--- config.mk ---
export PLATFORM = asap7
export DESIGN_NAME = demux_burst_sched
export DESIGN_NICKNAME = d
export VERILOG_FILES = /design/src/rtl/demux_burst_sched.sv
export SDC_FILE = /design/constraint.sdc
export NUM_CORES = 1
export LEC_CHECK = 0
export BUFFER_PORTS_ARGS = -buffer_cell BUFx2_ASAP7_75t_R
export CAP_MARGIN = 20
export CORE_MARGIN = 1.2
export CORE_UTILIZATION = 47
export CORNER = TC
export DETAILED_ROUTE_END_ITERATION = 8
export PLACE_DENSITY = 0.76
export SYNTH_ARGS = -nofsm -noshare
export SYNTH_HDL_FRONTEND = slang
export SYNTH_SLANG_ARGS = --single-unit
--- constraint.sdc ---
# times in ps, capacitances in fF
create_clock -name clk -period 245 [get_ports clk]
set_input_delay 0 -clock clk [delete_from_list [all_inputs] [get_ports clk]]
set_output_delay 0 -clock clk [all_outputs]
set_load 1 [all_outputs]
--- src/rtl/demux_burst_sched.sv ---
// Burst-locked 1-to-4 demultiplexer sequencer with a single registered word in flight.
// Optional stall timeout with word discard enabled by defining DEMUX_TIMEOUT_EN.
module demux_burst_sched #(
  parameter int unsigned DATA_W      = 8,
  parameter int unsigned BURST_LEN   = 4,
  parameter int unsigned TIMEOUT_CYC = 16
) (
  input  logic              clk,
  input  logic              rst,
  input  logic              mode,
  input  logic [1:0]        in_dest,
  input  logic              in_valid,
  output logic              in_ready,
  input  logic [DATA_W-1:0] in_data,
  output logic [3:0]        out_valid,
  input  logic [3:0]        out_ready,
  output logic [DATA_W-1:0] out_data,
  output logic [1:0]        cur_sel,
  output logic              busy,
  output logic              drop
);

  localparam int unsigned CNT_W = (BURST_LEN > 1) ? $clog2(BURST_LEN) : 1;

  if (BURST_LEN < 1 || BURST_LEN > 256 || TIMEOUT_CYC < 2 || TIMEOUT_CYC > 65535) begin : g_bad_param
    $error("demux_burst_sched: parameter out of legal range");
  end

  typedef enum logic [1:0] {S_IDLE, S_FULL, S_GAP} state_t;

  state_t              r_state, w_nxt_state;
  logic [DATA_W-1:0]   r_data, w_nxt_data;
  logic [1:0]          r_sel, w_nxt_sel;
  logic [1:0]          r_rr, w_nxt_rr;
  logic                r_rr_mode, w_nxt_rr_mode;
  logic [CNT_W-1:0]    r_beat, w_nxt_beat;

  logic w_xfer, w_done, w_last, w_accept, w_timeout, w_hold_off;

`ifdef DEMUX_TIMEOUT_EN
  logic [15:0] r_stall;
  logic        r_drop;

  assign w_timeout  = (r_state == S_FULL) && !w_xfer && (r_stall == 16'(TIMEOUT_CYC - 1));
  assign w_hold_off = r_drop;
  assign drop       = r_drop;

  always_ff @(posedge clk or posedge rst) begin
    if (rst) begin
      r_stall <= '0;
      r_drop  <= 1'b0;
    end else begin
      r_drop <= w_timeout;
      if ((r_state == S_FULL) && !w_xfer && !w_timeout)
        r_stall <= r_stall + 16'd1;
      else
        r_stall <= '0;
    end
  end
`else
  assign w_timeout  = 1'b0;
  assign w_hold_off = 1'b0;
  assign drop       = 1'b0;
`endif

  assign w_xfer    = (r_state == S_FULL) && out_ready[r_sel];
  // A timed-out word counts as a delivered beat for burst accounting.
  assign w_done    = w_xfer || w_timeout;
  assign w_last    = (r_beat == CNT_W'(BURST_LEN - 1));
  assign in_ready  = !w_hold_off && ((r_state != S_FULL) || w_xfer);
  assign w_accept  = in_valid && in_ready;

  assign out_valid = (r_state == S_FULL) ? (4'b0001 << r_sel) : 4'b0000;
  assign out_data  = r_data;
  assign cur_sel   = r_sel;
  assign busy      = (r_state != S_IDLE);

  always_comb begin
    w_nxt_state   = r_state;
    w_nxt_data    = r_data;
    w_nxt_sel     = r_sel;
    w_nxt_rr      = r_rr;
    w_nxt_rr_mode = r_rr_mode;
    w_nxt_beat    = r_beat;
    unique case (r_state)
      S_IDLE: begin
        if (w_accept) begin
          w_nxt_state   = S_FULL;
          w_nxt_sel     = mode ? r_rr : in_dest;
          w_nxt_rr_mode = mode;
          w_nxt_beat    = '0;
          w_nxt_data    = in_data;
        end
      end
      S_FULL: begin
        if (w_done) begin
          if (!w_last) begin
            w_nxt_beat = r_beat + CNT_W'(1);
            if (w_accept) begin
              w_nxt_data = in_data;
            end else begin
              w_nxt_state = S_GAP;
            end
          end else begin
            w_nxt_beat = '0;
            if (r_rr_mode) w_nxt_rr = r_sel + 2'd1;
            // Back-to-back burst start selects from the already-advanced pointer.
            if (w_accept) begin
              w_nxt_sel     = mode ? w_nxt_rr : in_dest;
              w_nxt_rr_mode = mode;
              w_nxt_data    = in_data;
            end else begin
              w_nxt_state = S_IDLE;
            end
          end
        end
      end
      S_GAP: begin
        if (w_accept) begin
          w_nxt_state = S_FULL;
          w_nxt_data  = in_data;
        end
      end
      default: w_nxt_state = S_IDLE;
    endcase
  end

  always_ff @(posedge clk or posedge rst) begin
    if (rst) begin
      r_state   <= S_IDLE;
      r_data    <= '0;
      r_sel     <= '0;
      r_rr      <= '0;
      r_rr_mode <= 1'b0;
      r_beat    <= '0;
    end else begin
      r_state   <= w_nxt_state;
      r_data    <= w_nxt_data;
      r_sel     <= w_nxt_sel;
      r_rr      <= w_nxt_rr;
      r_rr_mode <= w_nxt_rr_mode;
      r_beat    <= w_nxt_beat;
    end
  end

endmodule

Word-level counts from Yosys, hierarchy flattened
Index checks and enable logic that the tools add are counted.
{ "totals": {"output_inout_bits": 17, "wordCells": 62, "reg_bits": 17} }
{ "op_classes": {"eq_ne": 10, "magnitude_cmp": 1, "mux": 28, "reduce_logical": 14, "shifts": 1, "addsub": 2} }
{ "ops": {"columns": ["cell", "n"], "rows": [
  ["$mux 2", 15],
  ["$mux 8", 2],
  ["$pmux 8 s2", 1],
  ["$pmux 2 s2", 3],
  ["$reduce_and 3->1", 4],
  ["$ne 2x2->1 const B", 5],
  ["$reduce_bool 2->1", 3],
  ["$reduce_and 5->1", 1],
  ["$add 2x1->2 const B", 2],
  ["$eq 2x2->1 const B", 2],
  ["$mux 1", 4],
  ["$mux 4", 1],
  ["$ne 2x1->1 const B", 2],
  ["$shl 1x2->4 const A", 1],
  ["$lt 2x3->1 const B", 1],
  ["$bmux 1 s2", 1],
  ["$eq 2x1->1 const B", 1],
  ["$logic_and 1x1->1", 2],
  ["$logic_not 2->1", 1],
  ["$pmux 1 s2", 1],
  ["$reduce_and 2->1", 1],
  ["$reduce_or 2->1", 1],
  ["$logic_or 1x1->1", 1]
]} }

Logic depth before layout (Yosys ltp)
Gate-level depths: netlist (run 1).
{ "depth": {"ltp_word": 9, "ltp_mapped": 7, "ltp_nobuf": 5} }

Least setup slack after synthesis (run 1)
OpenSTA, ideal clock, no wires.
{ "synth_path": {"kind": "register -> register", "start": "register r_sel[1] (netlist: cur_sel[1])", "end": "register r_data[0] (netlist: out_data[0])", "arrival_time_ps": 243.9, "t_required_ps": 226.2, "path_slack_ps": -17.6, "stages_incl_launch_ff": 8, "cell_sequence": "DFFASRHQNx1 -> BUFx6f -> INVx5 -> AND3x4 -> AOI221x1 -> BUFx6f -> NAND2x1 -> OA21x2"} }
{ "synth_between": {"elab_chain_cells": 8} }
{ "synth_rtl": {"columns": ["element", "line_no", "text"], "rows": [
  ["start: declaration", "33", "logic [1:0] r_sel, w_nxt_sel;"],
  ["start signal: assignment", "139", "r_sel <= w_nxt_sel;"],
  ["$bmux 1 s2 (*)", "66", "assign w_xfer = (r_state == S_FULL) && out_ready[r_sel];"],
  ["$mux 1 (not written as such) (*)", "66", null],
  ["$logic_and 1x1->1 (*)", "66", null],
  ["$logic_or 1x1->1", "70", "assign in_ready = !w_hold_off && ((r_state != S_FULL) || w_xfer);"],
  ["$logic_and 1x1->1", "71", "assign w_accept = in_valid && in_ready;"],
  ["$mux 8 (2 in a row)", null, null],
  ["$pmux 8 s2", null, null],
  ["end signal: assignment", "138", "r_data <= w_nxt_data;"],
  ["end: declaration", "32", "logic [DATA_W-1:0] r_data, w_nxt_data;"]
]} }
Mark *: on every way between the ends. The rest lies on a longest branch, timed or not. The select of a mux whose other input is x is not followed.
A chain may end at the register's enable or synchronous reset.

Worst setup path after layout (run 1)
{ "layout_path": {"start": "register r_sel[1] (netlist: cur_sel[1])", "end": "register r_rr[0]"} }
{ "layout_between": {"elab_chain_cells": 4} }
{ "layout_rtl": {"columns": ["element", "line_no", "text"], "rows": [
  ["$bmux 1 s2", "66", null],
  ["$mux 1 (not written as such)", "66", null],
  ["$logic_and 1x1->1", "66", null],
  ["$reduce_and 3->1 (no source line)", null, null],
  ["end signal: assignment", "140", "r_rr <= w_nxt_rr;"],
  ["end: declaration", "34", "logic [1:0] r_rr, w_nxt_rr;"]
]} }
Every way passes these cells. The select of a mux whose other input is x is not followed.

==> reports/metrics.yaml, run 1 <==
logic_synthesis:
  synthDistinctLibCells: 31
  synth_ff_type: "DFFASRHQNx1"
  yosys_warnings: 1
  synth-async-reset-ratio_pct: 100
  synth_cells: 117
  yosysSeqAreaShare_pct: 40.6
  syn_area_um2: 15.9
  yosys_register_bits: 17
  syn-mean-instance-area_um2: 0.136
timing:
  maxSlewHeadroom_pct: 56.1
  finClkSkew_ps: 4.37
  layout_setup_ws_ps: -9.68
  final_hold_viol_count: 0
  setup_viol: 15
  tightest_slew_ps: 140
  max_freq_ghz: 3.93
  period_minus_slack_ps: 255
  fin_crit_sh_pct: 104
  slew_viol_final: 0
  tns_ps: -83.8
  rsz0062_at_grt: "yes"
place:
  dpl.hpwl_um: 257
  gp_congestion: 0.482
  port_buffers: 33
clock_tree:
  numClockSinks: 17
  htree_levels: 1
  clock_path_buffers: 2
  cts_root_buf: "BUFx2"
  numCtsBuffers: 3
  insertion_delay_ps: 45
  cts_tree: "done"
  clkTransAtPathRegs_ps: 31
power:
  leakagePower_uw: 0.0165
  power_density_nw_per_um2: 28400
  ir_worst_vdd_mv: 16.3
  total_power_uw: 658
floorplan:
  pin_count: 35
  die_h_um: 8.21
  rows: 20
  die_w_um: 8.21
  die-area_um2: 67.4
  start_util_pct: 51.4
  core_area_um2: 30.9
global_route:
  grt.total_usage_pct: 6.55
  grt_pass1_vias: 1290
  grt_max_degree: 18
  grt.overflow.total: 0
  grt_first_pass_wirelength_um: 577
min_path:
  hp-class: "in2async"
route:
  initialDrtViolationCount: 37
  detail_route.wl_per_cell_um: 1.40
  dr.pass1.iters: 3
  wl_um: 339
  route.detailed.drc: 0
  vias: 1308
  via_per_inst: 5.40
  ant_nets: 0
status:
  status: "complete, but fails checks"
  failed_checks: "setup timing"
worst_setup_path:
  required_ps: 275
  cp-end-kind: "register"
  cp_max_fo: 5
  cp.arrival_ps: 285
  setup.worst_path.start_class: "register"
  worstSetupPathType: "reg2reg"
layout:
  syn_to_final_growth_pct: 46.1
  fin_nets: 221
  nFillCells: 170
  layout-drive-gt1-share_pct: 51.5
  antennaDiodeCount: 0
job:
  maxCapViolCount: 0
==> layout make-up <==
cell class	instances	area, um2	area share (%)
Timing Repair Buffer	71	5.61	24.2
Tap cell	40	1.17	5.03
Tie cell	18	0.787	3.39
Sequential cell	17	6.44	27.8
Inverter	18	0.889	3.83
Clock buffer	4	0.423	1.82
Multi-Input combinational cell	74	7.87	33.9
==> logic make-up (layout without fill, tap and decap cells) <==
group | count (synthesis) | after routing | share of synthesized area (%)
and+or+nand+nor | 45 | 45 | 26.5
buffers and inverters | 24 | 93 | 10.0
xor gates and xnor gates | 1 | 1 | 1.01
AOI/OAI and AO/OA | 28 | 28 | 21.3
other | 2 | 18 | 0.551
DFF | 17 | 17 | 40.6
==> report_power, final <==
group	leakage [uW]	switching, uW	total (uW)	internal (uW)
combinational	0.0129	193	423	230
clock	0.000512	25.9	55.6	29.7
sequential	0.00308	37.6	180	143
total	0.0165	256	658	402
==> final timing paths <==
check                                  startpoint                       to  slack (ps)  cells past startpoint
min in group clk                         in_valid   r_state[1]$_DFFE_PP0P_           3                      4
setup reg to reg           cur_sel[1]$_DFFE_PP0P_      r_rr[0]$_DFFE_PP0P_         -10                      6
hold reg to reg               r_rr[0]$_DFFE_PP0P_      r_rr[0]$_DFFE_PP0P_          55                      1
max in group asynchronous                     rst  out_data[5]$_DFFE_PP0P_         217                      3
setup / recovery           cur_sel[1]$_DFFE_PP0P_      r_rr[0]$_DFFE_PP0P_         -10                      6
hold / removal                                rst  out_data[3]$_DFFE_PP0P_         0.5                      3
==> layout by cell type, fill, tap and decap left out, types with 2 or more instances in the layout <==
| cell | Yosys | routed |
|---|---|---|
| AND4x1 | 4 | 4 |
| TIEHIx1 | 1 | 17 |
| OR3x1 | 7 | 7 |
| AO21x1 | 4 | 4 |
| BUFx2 | 1 | 56 |
| AND3x1 | 6 | 6 |
| NAND2x1 | 13 | 13 |
| BUFx6f | 3 | 3 |
| AOI211x1 | 3 | 3 |
| BUFx3 | 1 | 15 |
| OR4x1 | 3 | 3 |
| OA21x2 | 13 | 13 |
| OR2x2 | 2 | 2 |
| AND2x2 | 3 | 3 |
| INVx1 | 16 | 16 |
| OA211x2 | 2 | 2 |
| NOR2x2 | 0 | 2 |
| DFFASRHQNx1 | 17 | 17 |
| NOR2x1 | 5 | 3 |
==> layer usage <==
metal  GRT usage (%)  vias to the layer above  wire (um)
M1                 -                      542          -
M2              14.1                      687        128
M3              12.9                       67        161
M4              2.44                       12         32
M5              2.78                        0         16
M6                 0                        0          0
M7                 0                        -          0
==> stage by stage <==
step	cell area, um2	cells	setup slack, ps	util (%)	hold WS [ps]
after floorplan	16.6	133	-17.6	-	10.7
after global routing	23.2	242	-18.6	75.0	1.64
final	23.2	242	-9.68	75.0	0.485
after global placement	20.8	214	-0.0453	67.5	22.5
after CTS	23.1	242	-7.49	74.9	0.995
after detailed placement	20.8	214	-4.28	67.5	23.6
==> sequential cells by signal, summed over array words and instances (netlist names) <==
register / flops
r_beat: 2
cur_sel: 2
r_rr: 2
out_data: 8
r_rr_mode: 1
r_state: 2
==> critical path, cell delays in order, from the launching register on <==
cell         delay, ps
DFFASRHQNx1         91
INVx5               20
AOI211x1            17
BUFx3               29
OR3x1               31
OR4x1               40
OAI21x1             10
==> what timing repair did <==
item                                    CTS  global route
pin swaps                                 9             3
resized for setup                         2             1
hold buffers                             21             0
hold endpoints to repair                 28             0
setup buffers                             3             0
endpoints found under the setup margin   13            18
==> cell usage after synthesis (2+ instances only) <==
cell / instances / area (um2)
OR4x1: 3 / 0.306
AOI211x1: 3 / 0.525
BUFx6f: 3 / 0.437
OR2x2: 2 / 0.175
NOR2x1: 5 / 0.437
OA211x2: 2 / 0.233
OR3x1: 7 / 0.612
OA21x2: 13 / 1.33
AND3x1: 6 / 0.525
DFFASRHQNx1: 17 / 6.44
AND2x2: 3 / 0.262
AND4x1: 4 / 0.408
AO21x1: 4 / 0.350
NAND2x1: 13 / 1.14
INVx1: 16 / 0.700
Note: power is estimated with default switching activity, not from simulation.
==> run 2: changes to the inputs <==
==> constraint.sdc (replaced) <==
# times in ps, capacitances in fF
create_clock -name clk -period 245 [get_ports clk]
set_input_delay 49 -clock clk [delete_from_list [all_inputs] [get_ports clk]]
set_output_delay 49 -clock clk [all_outputs]
set_load 1 [all_outputs]
==> reports/metrics.yaml, run 2 (same netlist as run 1, synthesis figures left out) <==
worst_setup_path:
  r2r_cells: 7
  slowest_stage: "DFFASRHQNx1"
  cp_max_fo: 4
  path_cells: "AND2x2, AOI211x1, OR2x2, NAND2x1, BUFx3"
  setup.worst_path.start_class: "register"
  rrSetupSlack_ps: -18
  worstSetupPathType: "reg2out"
  r2r_start: "cur_sel[0]$_DFFE_PP0P_"
  cp_slowest_stage_delay_ps: 87
  worstReg2RegEnd: "r_state[0]$_DFFE_PP0P_"
  cp.arrival_ps: 245
  required_ps: 196
  cp-end-kind: "output pin"
clock_tree:
  clock_path_buffers: 2
  insertion_delay_ps: 46
  numClockSinks: 17
  clkTransAtPathRegs_ps: 33
  htree_levels: 1
  cts_root_buf: "BUFx2"
  cts_tree: "done"
  ctsHoldBuffers: 0
  numCtsBuffers: 3
place:
  placed_area_um2: 20.5
  port_buffers: 33
  gp_congestion: 0.487
  dpl.hpwl_um: 259
global_route:
  grt_use_m3_pct: 14.7
  grt_max_degree: 18
  grt.total_usage_pct: 6.90
  m2_usage_pct: 13.6
  gr-usage-m4_pct: 2.62
  grt_pass1_vias: 1328
  grt_busiest_layer: "M3"
  grt.overflow.total: 0
  grt_first_pass_wirelength_um: 595
floorplan:
  start_util_pct: 51.4
  core_area_um2: 30.9
  die_h_um: 8.21
  rows: 20
  pin_count: 35
  die_w_um: 8.21
  die-area_um2: 67.4
route:
  initialDrtViolationCount: 8
  detail_route.wl_per_cell_um: 1.65
  wl_um: 382
  route.detailed.drc: 0
  vias: 1352
  via_per_inst: 5.85
  dr.pass1.iters: 2
  ant_nets: 0
timing:
  maxSlewHeadroom_pct: 54.8
  layout_setup_ws_ps: -49.2
  final_hold_viol_count: 0
  tightest_slew_ps: 145
  setup_viol: 23
  slew_viol_final: 0
  max_freq_ghz: 3.40
  worst_hold_slack_ps: 18.2
  finClkSkew_ps: 3.35
  rsz0062_at_grt: "yes"
  fin_crit_sh_pct: 120
  period_minus_slack_ps: 294
min_path:
  min_to: "r_state[1]$_DFFE_PP0P_"
  hold_depth: 2
  holdCritStartpoint: "in_valid"
  hp-class: "in2reg"
status:
  failed_checks: "setup timing"
  status: "complete, but fails checks"
layout:
  layout_common_cells: "32 x BUFx2, 25 x BUFx3, 17 x DFFASRHQNx1, 17 x TIEHIx1, 15 x INVx1"
  postLayoutCellArea_um2: 23.3
  antennaDiodeCount: 0
  layout-drive-gt1-share_pct: 53.4
  fin_util_pct: 75.3
  syn_to_final_growth_pct: 46.6
  layout_commonest_cell: "BUFx2"
  nFillCells: 142
  fin_nets: 210
  largest_reg_flops: 8
power:
  total_power_uw: 733
  power_density_nw_per_um2: 31500
  leakagePower_uw: 0.0173
  ir_worst_vdd_mv: 17.9
job:
  maxCapViolCount: 0
## run 2: changes by cell type in the layout (fill, tap and decap cells not counted), sizes merged
cell  delta
BUF     -11
## run 2: how the worst max path moves through the flow
| stage | start | to | slack, ps | cells past startpoint |
|---|---|---|---|---|
| floorplan | cur_sel[1]$_DFFE_PP0P_ | out_data[0]$_DFFE_PP0P_ | -18 | 7 |
| global placement | cur_sel[0]$_DFFE_PP0P_ | in_ready | -7 | 5 |
| detailed placement | cur_sel[0]$_DFFE_PP0P_ | in_ready | -12 | 5 |
| CTS | cur_sel[0]$_DFFE_PP0P_ | in_ready | -41 | 5 |
| global route | cur_sel[0]$_DFFE_PP0P_ | in_ready | -56 | 5 |
| finish | cur_sel[0]$_DFFE_PP0P_ | in_ready | -49 | 5 |
## run 2: through the flow
step                instances  setup WS (ps)  setup TNS, ps
CTS                       225          -40.8           -122
global route              231          -56.2           -518
global placement          211          -7.32          -7.32
detailed placement        211          -12.5          -22.0
finish                    231          -49.2           -364
floorplan                 133          -17.6           -103
## run 2: critical path: cells and delay by family, from the launching register on
| kind | cells | cell delay, ps |
|---|---|---|
| buffers and inverters | 1 | 18 |
| flip-flops | 1 | 87 |
| AND/OR/NAND/NOR | 3 | 74 |
| AO/OA/AOI/OAI | 1 | 20 |
## run 2: report_power, final
group          leakage (uW)  internal, uW  total [uW]  switching (uW)
logic                0.0137           271         492             221
clock network      0.000512          29.7        57.7            28.0
registers           0.00308           143         184            41.0
## run 2: per-layer routing
| layer | wire length [um] | up-vias | part of all wire, % |
|---|---|---|---|
| M6 | 0 | 0 | 0 |
| M1 | - | 520 | - |
| M2 | 125 | 728 | 33 |
| M3 | 197 | 91 | 52 |
| M4 | 43 | 13 | 11 |
| M7 | 0 | - | 0 |
| M5 | 15 | 0 | 3.9 |
## run 2: repair_timing
item | 4_1_cts | 5_1_grt
gates resized for setup | 10 | 13
endpoints found under the setup margin | 10 | 24
cloned | 0 | 1
setup buffers | 11 | 7
pin swaps | 16 | 18
## run 2: final cells by class
class	instances	area, um2	share of cell area (%)
Clock buffer	4	0.423	1.82
Inverter	18	0.904	3.88
Multi-Input combinational cell	74	8.40	36.1
Sequential cell	17	6.44	27.7
Tap cell	40	1.17	5.01
Tie cell	18	0.787	3.38
Timing Repair Buffer	60	5.15	22.1
==> run 3: changes to the inputs <==
ABC_AREA = 1   (was not set)
CORE_UTILIZATION = 48   (was 47)
==> reports/metrics.yaml, run 3 <==
status:
  status: "complete, but fails checks"
  failed_checks: "setup timing"
job:
  maxCapViolCount: 0
place:
  dp_cells: 232
  port_buffers: 33
  gp_congestion: 0.467
  dpl.hpwl_um: 281
  placed_area_um2: 22.0
logic_synthesis:
  synth_area_leader_cell: "DFFASRHQNx1"
  syn_area_um2: 16.9
  synth.top_cell.area_share_pct: 38.2
  synth_ff_type: "DFFASRHQNx1"
  synth-async-reset-ratio_pct: 100
  yosys_warnings: 1
  synthDistinctLibCells: 22
  yosys_register_bits: 17
  synthTopCellsByCount: "32 x NAND2x1, 20 x INVx1, 17 x DFFASRHQNx1, 17 x OAI21x1"
  yosysSeqAreaShare_pct: 38.2
  synth_cells: 132
  yosysMostFrequentCell: "NAND2x1"
  syn-mean-instance-area_um2: 0.128
  synthTopCellsByArea: "DFFASRHQNx1 38%, NAND2x1 17%, OAI21x1 12%"
timing:
  maxSlewHeadroom_pct: 53.8
  max_freq_ghz: 3.58
  finClkSkew_ps: 3.02
  rsz0062_at_grt: "yes"
  setup_viol: 18
  layout_setup_ws_ps: -34.0
  period_minus_slack_ps: 279
  tns_ps: -186
  final_hold_viol_count: 0
  fin_crit_sh_pct: 114
  tightest_slew_ps: 148
  slew_viol_final: 0
  worst_hold_slack_ps: 17.1
route:
  routed-wl-m4_um: 35
  wl_um: 362
  dr.pass1.iters: 2
  m2Wirelength_um: 121
  wl_m3_um: 187
  detail_route.wl_per_cell_um: 1.47
  ant_nets: 0
  via_per_inst: 5.46
  initialDrtViolationCount: 39
  highest_layer: "M5"
  route.detailed.drc: 0
  vias: 1344
worst_setup_path:
  path_buf_inv: 4
  worstSetupPathType: "reg2out"
  r2r_start: "cur_sel[0]$_DFFE_PP0P_"
  path_cells: "BUFx6f, INVx8, NAND2x2, AOI21x1, NOR3x1, INVx1, BUFx3"
  cp-end-kind: "output pin"
  rrSetupSlack_ps: -10
  setup.worst_path.start_class: "register"
  slowest_stage: "DFFASRHQNx1"
  r2r_cells: 10
  cp_max_fo: 4
  cp.arrival_ps: 230
  worstReg2RegEnd: "out_data[1]$_DFFE_PP0P_"
  cp_slowest_stage_delay_ps: 66
  required_ps: 196
  cp_top_family: "buffers and inverters"
power:
  power_density_nw_per_um2: 26900
  ir_worst_vdd_mv: 15.8
  leakagePower_uw: 0.0169
clock_tree:
  ctsHoldBuffers: 0
  clock_path_buffers: 2
  numClockSinks: 17
  numCtsBuffers: 3
  clkTransAtPathRegs_ps: 29
  insertion_delay_ps: 44
  cts_tree: "done"
  htree_levels: 1
  cts_root_buf: "BUFx2"
min_path:
  hp-class: "in2reg"
  min_to: "out_data[0]$_DFFE_PP0P_"
  holdCritStartpoint: "in_data[0]"
  hold_depth: 3
layout:
  antennaDiodeCount: 0
  fin_cells: 246
  syn_to_final_growth_pct: 41.8
  layout-drive-gt1-share_pct: 42.6
  fin_nets: 223
  layout_common_cells: "31 x BUFx2, 26 x BUFx3, 23 x NAND2x1, 18 x INVx1"
  postLayoutCellArea_um2: 23.9
  layout_commonest_cell: "BUFx2"
  largest_reg_flops: 8
global_route:
  grt_first_pass_wirelength_um: 587
  grt_pass1_vias: 1326
  grt_max_degree: 18
  grt.overflow.total: 0
  grt.total_usage_pct: 6.59
floorplan:
  start_util_pct: 50.5
  die_h_um: 8.33
  rows: 21
  core_area_um2: 33.4
  pin_count: 35
  die_w_um: 8.33
  die-area_um2: 69.4
run 3: repair_timing:
item	CTS	global route
setup buffers	7	6
pin swaps	4	17
endpoints found under the setup margin	5	18
gates resized for setup	9	12
run 3: power breakdown:
group | internal, uW | switching [uW] | leakage [uW]
clock network | 16.7 | 25.2 | 0.000273
logic | 208 | 242 | 0.0137
registers | 131 | 20.8 | 0.00291
total | 356 | 288 | 0.0169
run 3: final cells by class:
class                           count  area (um2)
Fill cell                         186        9.45
Multi-Input combinational cell     86        9.27
Sequential cell                    17        6.44
Timing Repair Buffer               57        4.80
Tap cell                           42        1.22
Inverter                           22        1.11
Tie cell                           18       0.787
Clock buffer                        4       0.292
run 3: kinds of logic after synthesis:
| logic type | after synthesis | synth area share (%) |
|---|---|---|
| flops | 17 | 38.2 |
| xor+xnor | 1 | 0.951 |
| buf+inv | 27 | 9.85 |
| simple gates | 51 | 28.4 |
| compound gates | 34 | 22.0 |
| other cells | 2 | 0.519 |
run 3: worst max-delay path by stage:
stage	end	slack, ps	startpoint	cells past startpoint
3_5_place_dp	r_rr[1]$_DFFE_PP0P_	-0.2	cur_sel[0]$_DFFE_PP0P_	8
4_1_cts	in_ready	-34	cur_sel[0]$_DFFE_PP0P_	7
5_1_grt	in_ready	-44	cur_sel[0]$_DFFE_PP0P_	7
6_report	in_ready	-34	cur_sel[0]$_DFFE_PP0P_	7
3_3_place_gp	in_ready	4	cur_sel[0]$_DFFE_PP0P_	7
2_1_floorplan	cur_sel[0]$_DFFE_PP0P_	2	r_state[1]$_DFFE_PP0P_	6
run 3: metrics by stage:
step | utilization [%] | worst slack, ps | total power [uW]
3_3_place_gp | 65.8 | 4.26 | 533
2_1_floorplan | - | 2.41 | 437
5_1_grt | 71.7 | -44.4 | 673
6_report | 71.7 | -34.0 | 644
3_5_place_dp | 65.8 | -0.184 | 541
4_1_cts | 69.2 | -34.1 | 619
run 3: worst reg2reg max path, stage delays in order, from the launching register on:
cell and delay [ps]:
DFFASRHQNx1 66, BUFx6f 27, INVx8 11, NAND2x2 8
AOI21x1 17, BUFx3 26, NOR2x2 14, AOI21x1 15
BUFx6f 29, NAND2x2 14, NAND2x1 11
run 3: layer usage:
metal / vias to the layer above / track usage, %
M7: - / 0
M6: 0 / 0
M5: 0 / 2.80
M4: 16 / 2.82
M3: 65 / 13.4
M2: 728 / 13.3
M1: 535 / -
